--- src/rtl/branch_predictor_pkg.sv ---
`default_nettype none
// +----------------------------------------------------------------------------+
// | branch_predictor_pkg                                                       |
// | Shared counter encodings, instruction size and PC slicing helpers.         |
// | Revision: 1.0                                                              |
// +----------------------------------------------------------------------------+
package branch_predictor_pkg;

    localparam logic [1:0] SNT = 2'b00;
    localparam logic [1:0] WNT = 2'b01;
    localparam logic [1:0] WT  = 2'b10;
    localparam logic [1:0] ST  = 2'b11;

    localparam int unsigned INSTR_BYTES = 4;

    // Helpers work on a 64-bit view of the PC; callers size the result down.
    function automatic logic [63:0] pc_index(input logic [63:0] pc, input int index_bits);
        return (pc >> 2) & ((64'd1 << index_bits) - 64'd1);
    endfunction

    function automatic logic [63:0] pc_tag(input logic [63:0] pc, input int index_bits);
        return pc >> (index_bits + 2);
    endfunction

endpackage
`default_nettype wire

--- src/rtl/branch_predictor_sat_counter2.sv ---
`default_nettype none
// +----------------------------------------------------------------------------+
// | sat_counter2                                                               |
// | Next-state logic of a 2-bit saturating up/down counter.                    |
// | Revision: 1.0                                                              |
// +----------------------------------------------------------------------------+
module sat_counter2
    import branch_predictor_pkg::*;
(
    input  logic [1:0] i_cnt,
    input  logic       i_inc,
    output logic [1:0] o_cnt
);

    always_comb begin
        o_cnt = i_cnt;
        if (i_inc) begin
            if (i_cnt != ST) o_cnt = i_cnt + 2'd1;
        end else begin
            if (i_cnt != SNT) o_cnt = i_cnt - 2'd1;
        end
    end

endmodule
`default_nettype wire

--- src/rtl/branch_predictor.sv ---
`default_nettype none
// +----------------------------------------------------------------------------+
// | branch_predictor                                                           |
// | Direct-mapped direction/target predictor trained by execute resolution.    |
// | Revision: 1.0                                                              |
// +----------------------------------------------------------------------------+
module branch_predictor
    import branch_predictor_pkg::*;
#(
    parameter int PC_WIDTH   = 64,
    parameter int INDEX_BITS = 4,
    parameter int CNT_WIDTH  = 32
) (
    input  logic                 clk,
    input  logic                 reset,
    input  logic [PC_WIDTH-1:0]  if_pc,
    output logic                 pred_hit,
    output logic                 pred_taken,
    output logic [PC_WIDTH-1:0]  pred_target,
    input  logic                 ex_valid,
    input  logic                 ex_branch,
    input  logic [PC_WIDTH-1:0]  ex_pc,
    input  logic                 ex_taken,
    input  logic [PC_WIDTH-1:0]  ex_target,
    input  logic                 ex_pred_taken,
    input  logic [PC_WIDTH-1:0]  ex_pred_target,
    output logic                 mispredict,
    output logic [PC_WIDTH-1:0]  redirect_pc,
    output logic [CNT_WIDTH-1:0] branch_count,
    output logic [CNT_WIDTH-1:0] mispredict_count
);

    localparam int c_ENTRIES = 1 << INDEX_BITS;
    localparam int c_TAG_W   = PC_WIDTH - INDEX_BITS - 2;

    logic                r_valid  [c_ENTRIES];
    logic [c_TAG_W-1:0]  r_tag    [c_ENTRIES];
    logic [PC_WIDTH-1:0] r_target [c_ENTRIES];
    logic [1:0]          r_cnt    [c_ENTRIES];

    logic [CNT_WIDTH-1:0] r_branch_count;
    logic [CNT_WIDTH-1:0] r_mispredict_count;

    logic [INDEX_BITS-1:0] w_if_idx;
    logic [c_TAG_W-1:0]    w_if_tag;
    logic [INDEX_BITS-1:0] w_ex_idx;
    logic [c_TAG_W-1:0]    w_ex_tag;
    logic                  w_upd;
    logic                  w_ex_hit;
    logic [1:0]            w_cnt_nxt;

    assign w_if_idx = INDEX_BITS'(pc_index(64'(if_pc), INDEX_BITS));
    assign w_if_tag = c_TAG_W'(pc_tag(64'(if_pc), INDEX_BITS));
    assign w_ex_idx = INDEX_BITS'(pc_index(64'(ex_pc), INDEX_BITS));
    assign w_ex_tag = c_TAG_W'(pc_tag(64'(ex_pc), INDEX_BITS));

    // Lookup reads registered state only, so a same-cycle update is not bypassed.
    assign pred_hit    = r_valid[w_if_idx] && (r_tag[w_if_idx] == w_if_tag);
    assign pred_taken  = pred_hit && r_cnt[w_if_idx][1];
    assign pred_target = pred_taken ? r_target[w_if_idx]
                                    : if_pc + PC_WIDTH'(INSTR_BYTES);

    assign w_upd      = ex_valid && ex_branch;
    assign w_ex_hit   = r_valid[w_ex_idx] && (r_tag[w_ex_idx] == w_ex_tag);
    assign mispredict = w_upd && ((ex_taken != ex_pred_taken) ||
                                  (ex_taken && (ex_pred_target != ex_target)));
    assign redirect_pc = ex_taken ? ex_target : ex_pc + PC_WIDTH'(INSTR_BYTES);

    sat_counter2 u_sat_counter2 (
        .i_cnt (r_cnt[w_ex_idx]),
        .i_inc (ex_taken),
        .o_cnt (w_cnt_nxt)
    );

    always_ff @(posedge clk) begin
        if (reset) begin
            for (int i = 0; i < c_ENTRIES; i++) begin
                r_valid[i] <= 1'b0;
                r_cnt[i]   <= WNT;
            end
        end else if (w_upd) begin
            if (w_ex_hit) begin
                r_cnt[w_ex_idx] <= w_cnt_nxt;
                if (ex_taken) r_target[w_ex_idx] <= ex_target;
            end else if (ex_taken) begin
                // Allocation evicts whatever aliased entry held this index.
                r_valid[w_ex_idx]  <= 1'b1;
                r_tag[w_ex_idx]    <= w_ex_tag;
                r_target[w_ex_idx] <= ex_target;
                r_cnt[w_ex_idx]    <= WT;
            end
        end
    end

    always_ff @(posedge clk) begin
        if (reset) begin
            r_branch_count     <= '0;
            r_mispredict_count <= '0;
        end else begin
            if (w_upd && (r_branch_count != '1))
                r_branch_count <= r_branch_count + 1'b1;
            if (mispredict && (r_mispredict_count != '1))
                r_mispredict_count <= r_mispredict_count + 1'b1;
        end
    end

    assign branch_count     = r_branch_count;
    assign mispredict_count = r_mispredict_count;

endmodule
`default_nettype wire

--- config.mk ---
export PLATFORM = asap7
export DESIGN_NAME = branch_predictor
export DESIGN_NICKNAME = d
export VERILOG_FILES = /design/src/rtl/branch_predictor_pkg.sv /design/src/rtl/branch_predictor_sat_counter2.sv /design/src/rtl/branch_predictor.sv
export SDC_FILE = /design/constraint.sdc
export NUM_CORES = 2
export LEC_CHECK = 0
export ABC_AREA = 1
export BUFFER_PORTS_ARGS = -buffer_cell BUFx4_ASAP7_75t_R
export CAP_MARGIN = 20
export CORE_AREA = 1.5 1.5 80.4 41.2
export CORNER = TC
export CTS_BUF_LIST = BUFx8_ASAP7_75t_R
export CTS_CLUSTER_SIZE = 30
export DETAILED_ROUTE_END_ITERATION = 12
export DIE_AREA = 0 0 81.9 42.7
export PLACE_DENSITY = 0.8
export SLEW_MARGIN = 20
export SYNTH_ARGS = -nofsm -noshare
export SYNTH_HDL_FRONTEND = slang
export SYNTH_SLANG_ARGS = --single-unit
--- constraint.sdc ---
# times in ps, capacitances in fF
create_clock -name clk -period 470 [get_ports clk]
set_input_delay 47 -clock clk [delete_from_list [all_inputs] [get_ports clk]]
set_output_delay 47 -clock clk [all_outputs]
set_load 5 [all_outputs]
--- asap7_excerpts/config.mk ---
# Excerpt of asap7/config.mk
# The design's config.mk overrides what is set with ?=.
export DONT_USE_CELLS          = *x1p*_ASAP7* *xp*_ASAP7*
export DONT_USE_CELLS          += SDF* ICG*
export MIN_ROUTING_LAYER       ?= M2
export MIN_CLK_ROUTING_LAYER   ?= M4
export MAX_ROUTING_LAYER       ?= M7
--- asap7_excerpts/tech.lef ---
# Excerpt of asap7/lef/asap7_tech_1x_201209.lef
LAYER M2
  TYPE ROUTING ;
  DIRECTION HORIZONTAL ;
  WIDTH 0.018 ;
  PITCH 0.045 0.036 ;
END M2
LAYER M3
  TYPE ROUTING ;
  DIRECTION VERTICAL ;
  PITCH 0.036 ;
  WIDTH 0.018 ;
END M3
LAYER M4
  TYPE ROUTING ;
  DIRECTION HORIZONTAL ;
  PITCH 0.048 ;
  WIDTH 0.024 ;
END M4
LAYER M5
  TYPE ROUTING ;
  DIRECTION VERTICAL ;
  PITCH 0.048 ;
  WIDTH 0.024 ;
END M5
LAYER M6
  TYPE ROUTING ;
  DIRECTION HORIZONTAL ;
  PITCH 0.064 ;
  WIDTH 0.032 ;
END M6
LAYER M7
  TYPE ROUTING ;
  DIRECTION VERTICAL ;
  PITCH 0.064 ;
  WIDTH 0.032 ;
  TYPE ROUTING ;
  DIRECTION VERTICAL ;
END M7
# Excerpt of asap7/lef/asap7sc7p5t_28_R_1x_220121a.lef
SITE asap7sc7p5t
  CLASS CORE ;
  SIZE 0.054 BY 0.270 ;
END asap7sc7p5t
--- asap7_excerpts/setRC.tcl ---
# Excerpt of asap7/setRC.tcl
# kohm/um and fF/um, for estimates until the routed wires are extracted.
set_layer_rc -layer M2 -resistance 4.62311E-02 -capacitance 1.84542E-01
set_layer_rc -layer M3 -resistance 3.63251E-02 -capacitance 1.53955E-01
set_layer_rc -layer M4 -resistance 2.03083E-02 -capacitance 1.89434E-01
set_layer_rc -layer M5 -resistance 1.93005E-02 -capacitance 1.71593E-01
set_layer_rc -layer M6 -resistance 1.18619E-02 -capacitance 1.76146E-01
set_layer_rc -layer M7 -resistance 1.25311E-02 -capacitance 1.47030E-01
set_wire_rc -signal -resistance 3.23151E-02 -capacitance 1.73323E-01
set_wire_rc -clock -resistance 5.13971E-02 -capacitance 1.44549E-01
--- asap7_excerpts/cells.lib ---
/* Excerpt of the cell library that the flow read, with its values unchanged. It holds, for a
   selection of cell families, the type with the most total area after synthesis. Some cells of the
   worst setup path after layout are included. Delay tables are given for some arcs of that path.
   Further tables are examples, with their first few index points only. All files have the units and
   conditions of the first. Other cells, attributes and tables are omitted. */
/* asap7/lib/NLDM/asap7sc7p5t_AO_RVT_TT_nldm_211120.lib.gz */
library (asap7sc7p5t_AO_RVT_TT_nldm_211120) {
  delay_model : table_lookup;
  capacitive_load_unit (1,ff);
  leakage_power_unit : "1pW";
  time_unit : "1ps";
  voltage_unit : "1V";
  input_threshold_pct_fall : 50;
  input_threshold_pct_rise : 50;
  nom_temperature : 25;
  nom_voltage : 0.7;
  output_threshold_pct_fall : 50;
  output_threshold_pct_rise : 50;
  slew_lower_threshold_pct_fall : 10;
  slew_lower_threshold_pct_rise : 10;
  slew_upper_threshold_pct_fall : 90;
  slew_upper_threshold_pct_rise : 90;
  operating_conditions (PVT_0P7V_25C) {
    process : 1;
    temperature : 25;
    voltage : 0.7;
  }
  cell (AO21x1_ASAP7_75t_R) {
    area : 0.08748;
    leakage_power () {
      value : 121.333;
    }
    pin (Y) {
      direction : output;
      function : "(A1 * A2) + (B)";
      max_capacitance : 46.08;
    }
    pin (A1) {
      direction : input;
      capacitance : 0.556025;
    }
    pin (A2) {
      direction : input;
      capacitance : 0.57002;
    }
    pin (B) {
      direction : input;
      capacitance : 0.570737;
    }
  }
}
/* asap7/lib/NLDM/asap7sc7p5t_INVBUF_RVT_TT_nldm_220122.lib.gz */
library (asap7sc7p5t_INVBUF_RVT_TT_nldm_211120) {
  lu_table_template (delay_template_7x7_x1) {
    variable_1 : input_net_transition;
    variable_2 : total_output_net_capacitance;
  }
  cell (INVx1_ASAP7_75t_R) {
    area : 0.04374;
    pin (Y) {
      direction : output;
      function : "!A";
      max_capacitance : 46.08;
      timing () {
        related_pin : "A";
        timing_sense : negative_unate;
        timing_type : combinational;
        cell_fall (delay_template_7x7_x1) {
          index_1 ("5, 10, 20, 40, 80, 160, 320");
          index_2 ("0.72, 1.44, 2.88, 5.76, 11.52, 23.04, 46.08");
          values ( \
            "6.00518, 8.39622, 13.0781, 22.4237, 41.1426, 78.379, 153.031", \
            "7.71302, 10.1596, 14.8368, 24.1492, 42.761, 80.0613, 154.617", \
            "10.1061, 13.3743, 18.4017, 27.697, 46.399, 83.5346, 158.105", \
            "13.269, 17.8226, 24.5832, 35.049, 53.655, 90.7296, 165.181", \
            "17.3575, 23.7179, 33.1966, 47.1425, 68.0362, 105.158, 179.514", \
            "22.5185, 31.2389, 44.3655, 63.7283, 92.1292, 134.491, 208.906", \
            "28.6074, 40.4989, 58.5851, 85.3283, 124.678, 182.428, 267.697" \
          );
        }
      }
    }
    pin (A) {
      direction : input;
      capacitance : 0.619928;
    }
  }
}
/* asap7/lib/NLDM/asap7sc7p5t_SEQ_RVT_TT_nldm_220123.lib */
library (asap7sc7p5t_SEQ_RVT_TT_nldm_220123) {
  lu_table_template (delay_template_7x7) {
    variable_1 : input_net_transition;
    variable_2 : total_output_net_capacitance;
  }
  power_lut_template (passive_power_template_7x1) {
    variable_1 : input_transition_time;
  }
  cell (DFFHQNx1_ASAP7_75t_R) {
    area : 0.2916;
    leakage_power () {
      value : 229.737;
    }
    pin (QN) {
      direction : output;
      function : "IQN";
      max_capacitance : 46.08;
      timing () {
        related_pin : "CLK";
        timing_sense : non_unate;
        timing_type : rising_edge;
        cell_rise (delay_template_7x7) {
          index_1 ("5, 10, 20, 40, 80, 160, 320");
          index_2 ("0.72, 1.44, 2.88, 5.76, 11.52, 23.04, 46.08");
          values ( \
            "46.8856, 51.7585, 59.6949, 73.0025, 96.6372, 142.289, 233.065", \
            "48.6113, 53.4897, 61.4278, 74.7336, 98.3684, 144.016, 234.801", \
            "51.8696, 56.7494, 64.6866, 77.9935, 101.628, 147.28, 238.056", \
            "57.2704, 62.1524, 70.0953, 83.3979, 107.046, 152.682, 243.462", \
            "64.7174, 69.5804, 77.5282, 90.8352, 114.478, 160.117, 250.894", \
            "74.8327, 79.7006, 87.6505, 100.964, 124.6, 170.263, 261.046", \
            "88.0252, 92.9301, 100.866, 114.184, 137.832, 183.475, 274.383" \
          );
        }
      }
    }
    pin (CLK) {
      direction : input;
      capacitance : 0.474736;
      internal_power () {
        when : "(!D * !QN)";
        fall_power (passive_power_template_7x1) {
          index_1 ("5, 10, 20");
          values ( \
            "0.573837, 0.570405, 0.564506" \
          );
        }
      }
    }
    pin (D) {
      direction : input;
      capacitance : 0.558822;
    }
    ff (IQN,IQNN) {
      clocked_on : "CLK";
      next_state : "!D";
    }
  }
}
/* asap7/lib/NLDM/asap7sc7p5t_SIMPLE_RVT_TT_nldm_211120.lib.gz */
library (asap7sc7p5t_SIMPLE_RVT_TT_nldm_211120) {
  lu_table_template (delay_template_7x7_x1) {
    variable_1 : input_net_transition;
    variable_2 : total_output_net_capacitance;
  }
  power_lut_template (power_template_7x7_x1) {
    variable_1 : input_transition_time;
    variable_2 : total_output_net_capacitance;
  }
  cell (NAND2x1_ASAP7_75t_R) {
    area : 0.08748;
    leakage_power () {
      value : 91.2355;
    }
    pin (Y) {
      direction : output;
      function : "(!A) + (!B)";
      max_capacitance : 46.08;
    }
    pin (A) {
      direction : input;
      capacitance : 0.990183;
    }
    pin (B) {
      direction : input;
      capacitance : 0.990331;
    }
  }
  cell (NAND2x2_ASAP7_75t_R) {
    area : 0.1458;
    pin (Y) {
      direction : output;
      function : "(!A) + (!B)";
      max_capacitance : 92.16;
      timing () {
        related_pin : "B";
        timing_sense : negative_unate;
        timing_type : combinational;
        cell_rise (delay_template_7x7_x1) {
          index_1 ("5, 10, 20, 40, 80, 160, 320");
          index_2 ("1.44, 2.88, 5.76, 11.52, 23.04, 46.08, 92.16");
          values ( \
            "8.55846, 11.6375, 17.5814, 29.141, 52.0179, 97.6616, 188.907", \
            "10.295, 13.3457, 19.2224, 30.8196, 53.7091, 99.3381, 190.594", \
            "13.4508, 16.9193, 22.8014, 34.3481, 57.3793, 103.087, 194.19", \
            "17.9853, 22.6464, 30.0821, 42.0118, 64.8345, 110.384, 201.503", \
            "24.4276, 30.8978, 40.9095, 56.0028, 79.8764, 125.16, 216.191", \
            "33.6499, 42.5444, 56.2274, 77.4247, 108.551, 155.981, 247.081", \
            "47.8284, 59.1631, 78.1231, 107.036, 149.713, 212.42, 307.624" \
          );
        }
      }
    }
    pin (A) {
      direction : input;
      capacitance : 1.92205;
    }
    pin (B) {
      direction : input;
      capacitance : 2.03952;
    }
  }
  cell (NOR2x1_ASAP7_75t_R) {
    area : 0.08748;
    leakage_power () {
      value : 82.0628;
    }
    pin (Y) {
      direction : output;
      function : "(!A * !B)";
      max_capacitance : 46.08;
      internal_power () {
        related_pin : "B";
        rise_power (power_template_7x7_x1) {
          index_1 ("5, 10");
          index_2 ("0.72, 1.44, 2.88");
          values ( \
            "0.228081, 0.232551, 0.235763", \
            "0.22085, 0.227728, 0.229636" \
          );
        }
      }
    }
    pin (A) {
      direction : input;
      capacitance : 1.00136;
    }
    pin (B) {
      direction : input;
      capacitance : 1.01718;
    }
  }
}
# Cells and area after synthesis, for the excerpt's cell types
# synth_cells_by_type
cell_type,count,area_um2
DFFHQNx1,2064,601.862
NOR2x1,2793,244.332
AO21x1,2147,187.820
NAND2x1,1100,96.228
INVx1,2019,88.311
NAND2x2,6,0.875
types not in the excerpt (39),5229,577.878
all cells,15358,1797.306

# Worst setup path after layout, arc by arc
# Extracted parasitics: loads include the wires, and delays are computed at the effective capacitance, not at the whole load.
# layout_launch
path_kind,flip-flop to output port
launch_clock_arrival_ps,133.9
# layout_path_arcs
cell_type,pins,edge_in_out,input_wire_delay_ps,input_transition_ps,fanout,load_fF,arc_delay_ps,out_arrival_ps
DFFHQNx1,CLK to QN,rise to rise,0.0,15.7,2,1.57,56.0,190.0
INVx1,A to Y,rise to fall,0.1,25.9,2,2.17,17.4,207.4
NAND2x1,B to Y,fall to rise,0.3,20.9,1,0.93,14.5,222.2
AO21x1,A2 to Y,rise to rise,0.1,19.3,1,0.73,21.1,243.4
AO21x1,A2 to Y,rise to rise,0.1,11.7,1,1.62,22.8,266.3
AOI21x1,A1 to Y,rise to fall,0.3,18.9,2,2.48,17.5,284.1
NOR2x1,A to Y,fall to rise,0.3,26.4,1,2.47,22.1,306.5
NAND2x1,A to Y,rise to fall,0.6,30.5,1,3.70,21.6,328.6
NAND2x1,A to Y,fall to rise,1.4,29.8,2,2.56,26.7,356.8
NOR2x1,B to Y,rise to fall,0.5,32.6,1,1.37,17.4,374.7
NAND2x1,A to Y,fall to rise,0.1,20.5,1,2.28,22.2,397.0
NOR2x1,B to Y,rise to fall,0.5,28.2,1,1.12,15.1,412.6
NAND2x1,A to Y,fall to rise,0.1,15.2,1,2.67,21.8,434.5
NOR2x1,B to Y,rise to fall,0.4,30.9,1,2.63,22.1,457.1
NAND2x2,B to Y,fall to rise,0.4,25.5,3,10.47,31.3,488.7
BUFx6f,A to Y,rise to rise,6.9,61.0,6,14.28,36.5,532.1
BUFx12f,A to Y,rise to rise,1.6,27.8,7,18.85,25.1,558.9
NOR3x2,A to Y,rise to fall,5.1,27.2,1,1.42,14.7,578.6
NOR2x1,A to Y,fall to rise,0.2,32.2,1,1.51,19.3,598.1
BUFx6f,A to Y,rise to rise,0.2,20.7,1,5.48,21.8,620.0
# layout_path_end
arrival_time_ps,620.7
required_ps,423.0
path_slack_ps,-197.7

==> Implementation_results.wiki <==
{| class="wikitable"
! Metric !! Value
|-
| Outcome || finished with violations
|-
| Violations in the final reports || negative setup slack
|-
| Layout Nets || 17900
|-
| Share of final-layout standard cells stronger than drive strength 1 || 30.4%
|-
| Number of cells traversed by the worst register-to-register path || 22
|-
| Smallest setup slack after layout || -198 ps
|-
| Number of standard-cell rows in the floorplan || 146
|-
| M3 layer wire length in the routed design || 27.5 mm
|-
| Vert. Die Dim || 42.7 µm
|-
| Leakage || 2060 nW
|-
| Die area || 3500 µm²
|-
| Num ports || 457
|-
| Combinational share of power || 28.4%
|-
| FMAX || 1500 MHz
|-
| Buffer cell driving the clock tree root || BUFx8
|-
| Vias in the first global route || 134000
|-
| Actual transition at the worst max-transition pin || 265 ps
|-
| Maximum number of pins on one net before global-route repair || 166
|-
| Crit path max-delay family || simple AND/OR/NAND/NOR gates
|-
| Hold endpoint || r_tag[8][1]
|-
| First-pass iteration count of the detailed router || 8
|-
| Yosys synthesis warning count || 1
|-
| Startpoint-to-endpoint class of the critical path || register to primary output
|-
| Placeable core region || 3110 µm²
|-
| M4 wire length || 13.7 mm
|-
| Combined buffer and inverter count along the critical path || 4
|-
| Arrival time worst endpoint || 621 ps
|-
| Routability congestion estimate || 0.696
|-
| Clock share of power || 27.8%
|-
| Reg power frac || 43.8%
|-
| Final-report max-slew violation count || 0
|-
| CP max FO || 7
|-
| Source of the worst register-to-register timing path || r_tag[3][14]
|-
| Wire length on M2 || 16.0 mm
|-
| Cell with the largest stage delay on the worst path || DFFHQNx1
|-
| Residual antenna-violating net count after detailed routing || 0
|-
| Drt first-iter violations || 3765
|-
| Buffers added on ports || 456
|-
| Antenna diode count || 0
|-
| Most used flip-flop cell after synthesis || DFFHQNx1
|-
| Syn nets || 15600
|-
| Pwr per Cell Area || 6860 nW/µm²
|-
| Area of all sequential standard cells || 602 µm²
|-
| Worst slew margin || 17.3%
|-
| Clock-pin slew reported for the worst setup and hold paths after clock tree synthesis || 20 ps
|-
| Wire length of the first global-routing pass || 85.6 mm
|-
| Critical path cell sequence || INVx1 -> NAND2x1 -> AO21x1 -> AO21x1 -> AOI21x1 -> NOR2x1 -> NAND2x1 -> NAND2x1 -> NOR2x1 -> NAND2x1 -> NOR2x1 -> NAND2x1 -> NOR2x1 -> NAND2x2 -> BUFx6f -> BUFx12f -> NOR3x2 -> NOR2x1 -> BUFx6f
|-
| Layout fillers || 13900
|-
| Worst EP required || 423 ps
|-
| Sequential-to-total area share from yosys stat || 33.5%
|-
| Detail-routed via count per cell || 8.50
|-
| Number of distinct library cells after synthesis || 45
|-
| CTS buffer count || 225
|-
| Cell internal pwr || 0.0102 W
|-
| Count of state elements after synthesis || 2064
|-
| Launch instance of the worst min-delay path || ex_pc[7]
|-
| Summed instance area of the synthesized netlist || 1800 µm²
|-
| Total negative setup slack || -59542 ps
|-
| Async S/R FF share, synth || 0%
|-
| Insertion delay of the later-clocked pin in the worst-skew pair || 142 ps
|-
| Total length of routed wires || 62.7 mm
|-
| Initial Util || 57.8%
|-
| Hold Path Depth || 5
|-
| Layout-stage area growth over the synthesis result || 19.0%
|-
| Switching part of the total || 30.6%
|-
| Endpoint of the worst-slack reg-to-reg timing path || r_tag[14][17]
|-
| Width of the die || 81.9 µm
|-
| Global Route Usage Sum || 20.4%
|-
| Critical path launch point || r_tag[3][0]
|-
| WL per Instance || 3.43 µm
|-
| Delay contributed by the slowest stage of the critical path || 56 ps
|-
| Vias || 155000
|-
| Average size of a mapped cell || 0.117 µm²
|-
| Cells after synthesis || 15400
|-
| Final setup violation count || 1090
|-
| Clock net sink count || 2064
|-
| Final critical path time including I/O delays and setup || 668 ps
|-
| Slack of the worst reg-to-reg path || -69 ps
|-
| Post-route DRC violation count || 0
|-
| RSZ-0062 raised after global routing || true
|-
| Highest routing layer actually used || M7
|-
| TritonCTS clock tree || built
|-
| Area used by multi-input combinational logic || 1030 µm²
|-
| H-Tree Depth || 4
|-
| Total Power || 0.0147 W
|-
| Clock Path Buffers || 4
|-
| Setup slack after placement || -160 ps
|-
| Crit end category || primary output
|-
| Net switching power of the design || 0.00449 W
|-
| Critical path launch point type || register
|-
| Final hold violation count || 0
|-
| Maximum resistive drop on vdd || 0.00291 V
|-
| Fin crit share || 142%
|-
| Gr ovfl total || 0
|-
| Sum of net half-perimeters after detailed placement || 44.1 mm
|-
| Reported max-cap violation count || 0
|-
| Final clock skew || 16.5 ps
|-
| Worst hold path class || primary input to register
|}
## per-layer routing
layer	vias to the layer above	track usage (%)
M1	54200	-
M2	81300	40.8
M3	16900	38.4
M6	38	0.354
M5	217	9.33
M4	2831	11.6
M7	-	0.483
## how the worst max path moves through the flow
stage | end | slack [ps] | depth (start not counted)
global placement | pred_target[53] | -158 | 22
global route | pred_target[63] | -206 | 20
CTS | pred_target[8] | -187 | 21
floorplan | redirect_pc[55] | -25 | 18
finish | pred_target[63] | -198 | 19
detailed placement | pred_target[51] | -160 | 22
## worst min-delay path: cells and delay by family
family | cells | cell delay [ps]
buf+inv | 4 | 95
compound gates | 1 | 30
## synthesized netlist by cell type (9+ instances only)
master	number	area, µm²
AO32x1	14	1.63
BUFx6f	109	15.9
NOR3x1	76	12.2
AOI21x1	764	89.1
AOI221x1	28	5.72
OAI21x1	821	95.8
AND3x1	141	12.3
INVx1	2019	88.3
XNOR2x2	11	1.76
NAND3x1	106	17.0
AO21x2	28	2.86
BUFx4f	32	3.73
OA211x2	46	5.37
AOI22x1	135	19.7
AO21x1	2147	188
BUFx3	112	9.80
OA22x2	64	9.33
OR2x2	19	1.66
OA21x2	871	88.9
OR3x1	90	7.87
NAND2x1	1100	96.2
OAI22x1	74	10.8
DFFHQNx1	2064	602
BUFx2	944	68.8
AND2x2	154	13.5
XOR2x2	161	25.8
BUFx5	20	2.33
NOR2x2	21	3.06
BUFx12f	14	3.67
AND4x1	46	4.69
AND5x1	24	2.80
BUFx4	10	1.02
NOR2x1	2793	244
AO22x1	49	6.43
AO221x1	209	30.5
OR4x1	10	1.02
OR5x1	9	1.05
## logic make-up after synthesis
logic type | count (synthesis) | share of synthesized area, %
AOI/OAI and AO/OA | 5253 | 30.8
xor gates and xnor gates | 172 | 1.53
adders and majority gates | 2 | 0.0146
buffers and inverters | 3271 | 10.8
DFF | 2064 | 33.5
and+or+nand+nor | 4596 | 23.3
## sequential cells by signal, summed over array words and instances, names as in the netlist
signal	count
r_tag	928
mispredict_count	32
r_valid	16
branch_count	32
r_cnt	32
r_target	1024
## cell usage in the layout (no fill, tap or decap), drive strengths merged, types with 90 or more instances in the layout
master,instances
AND2,155
AO221,209
NOR2,2814
DFFHQN,2064
XOR2,161
AOI21,764
BUF,3538
AO21,2175
AOI22,135
OR3,90
NAND3,106
INV,2137
AND3,141
NAND2,1106
OAI21,821
OA21,871
## per-stage QoR
stage | instances | util, % | hold WS (ps) | area [µm²]
after floorplan | 15400 | - | 50.3 | 1810
after global placement | 17300 | 64.0 | 51.5 | 1990
after detailed placement | 17300 | 64.0 | 51.6 | 1990
after CTS | 18200 | 67.8 | 0.193 | 2110
after global routing | 18300 | 68.8 | 8.32 | 2140
final | 18300 | 68.8 | 15.7 | 2140
## power groups by stage
stage	combinational (W)	clock, W	sequential, W
after floorplan	0.00265	0	0.00660
after global placement	0.00381	0	0.00658
after detailed placement	0.00386	0	0.00659
after CTS	0.00401	0.00401	0.00643
after global routing	0.00426	0.00419	0.00645
final	0.00417	0.00408	0.00643
## final cells by class
cell class                 instances  share of cell area [%]
clock buffer                     291                    2.38
clock inverter                   110                   0.250
inverter                        2029                    4.24
multi-input combinational      10000                    48.0
timing repair buffer            3247                    16.3
sequential                      2064                    28.1
tap                              514                   0.701
## repair_timing
action                                  CTS  global route
pin swaps                                88            54
endpoints found under the hold margin  1261             0
gates cloned                             38            35
setup endpoints to repair              1057          1105
hold buffers                            381             0
setup buffers                            58            42
gates resized for setup                 558           358
No activity file was read; power rests on OpenSTA's default activity.
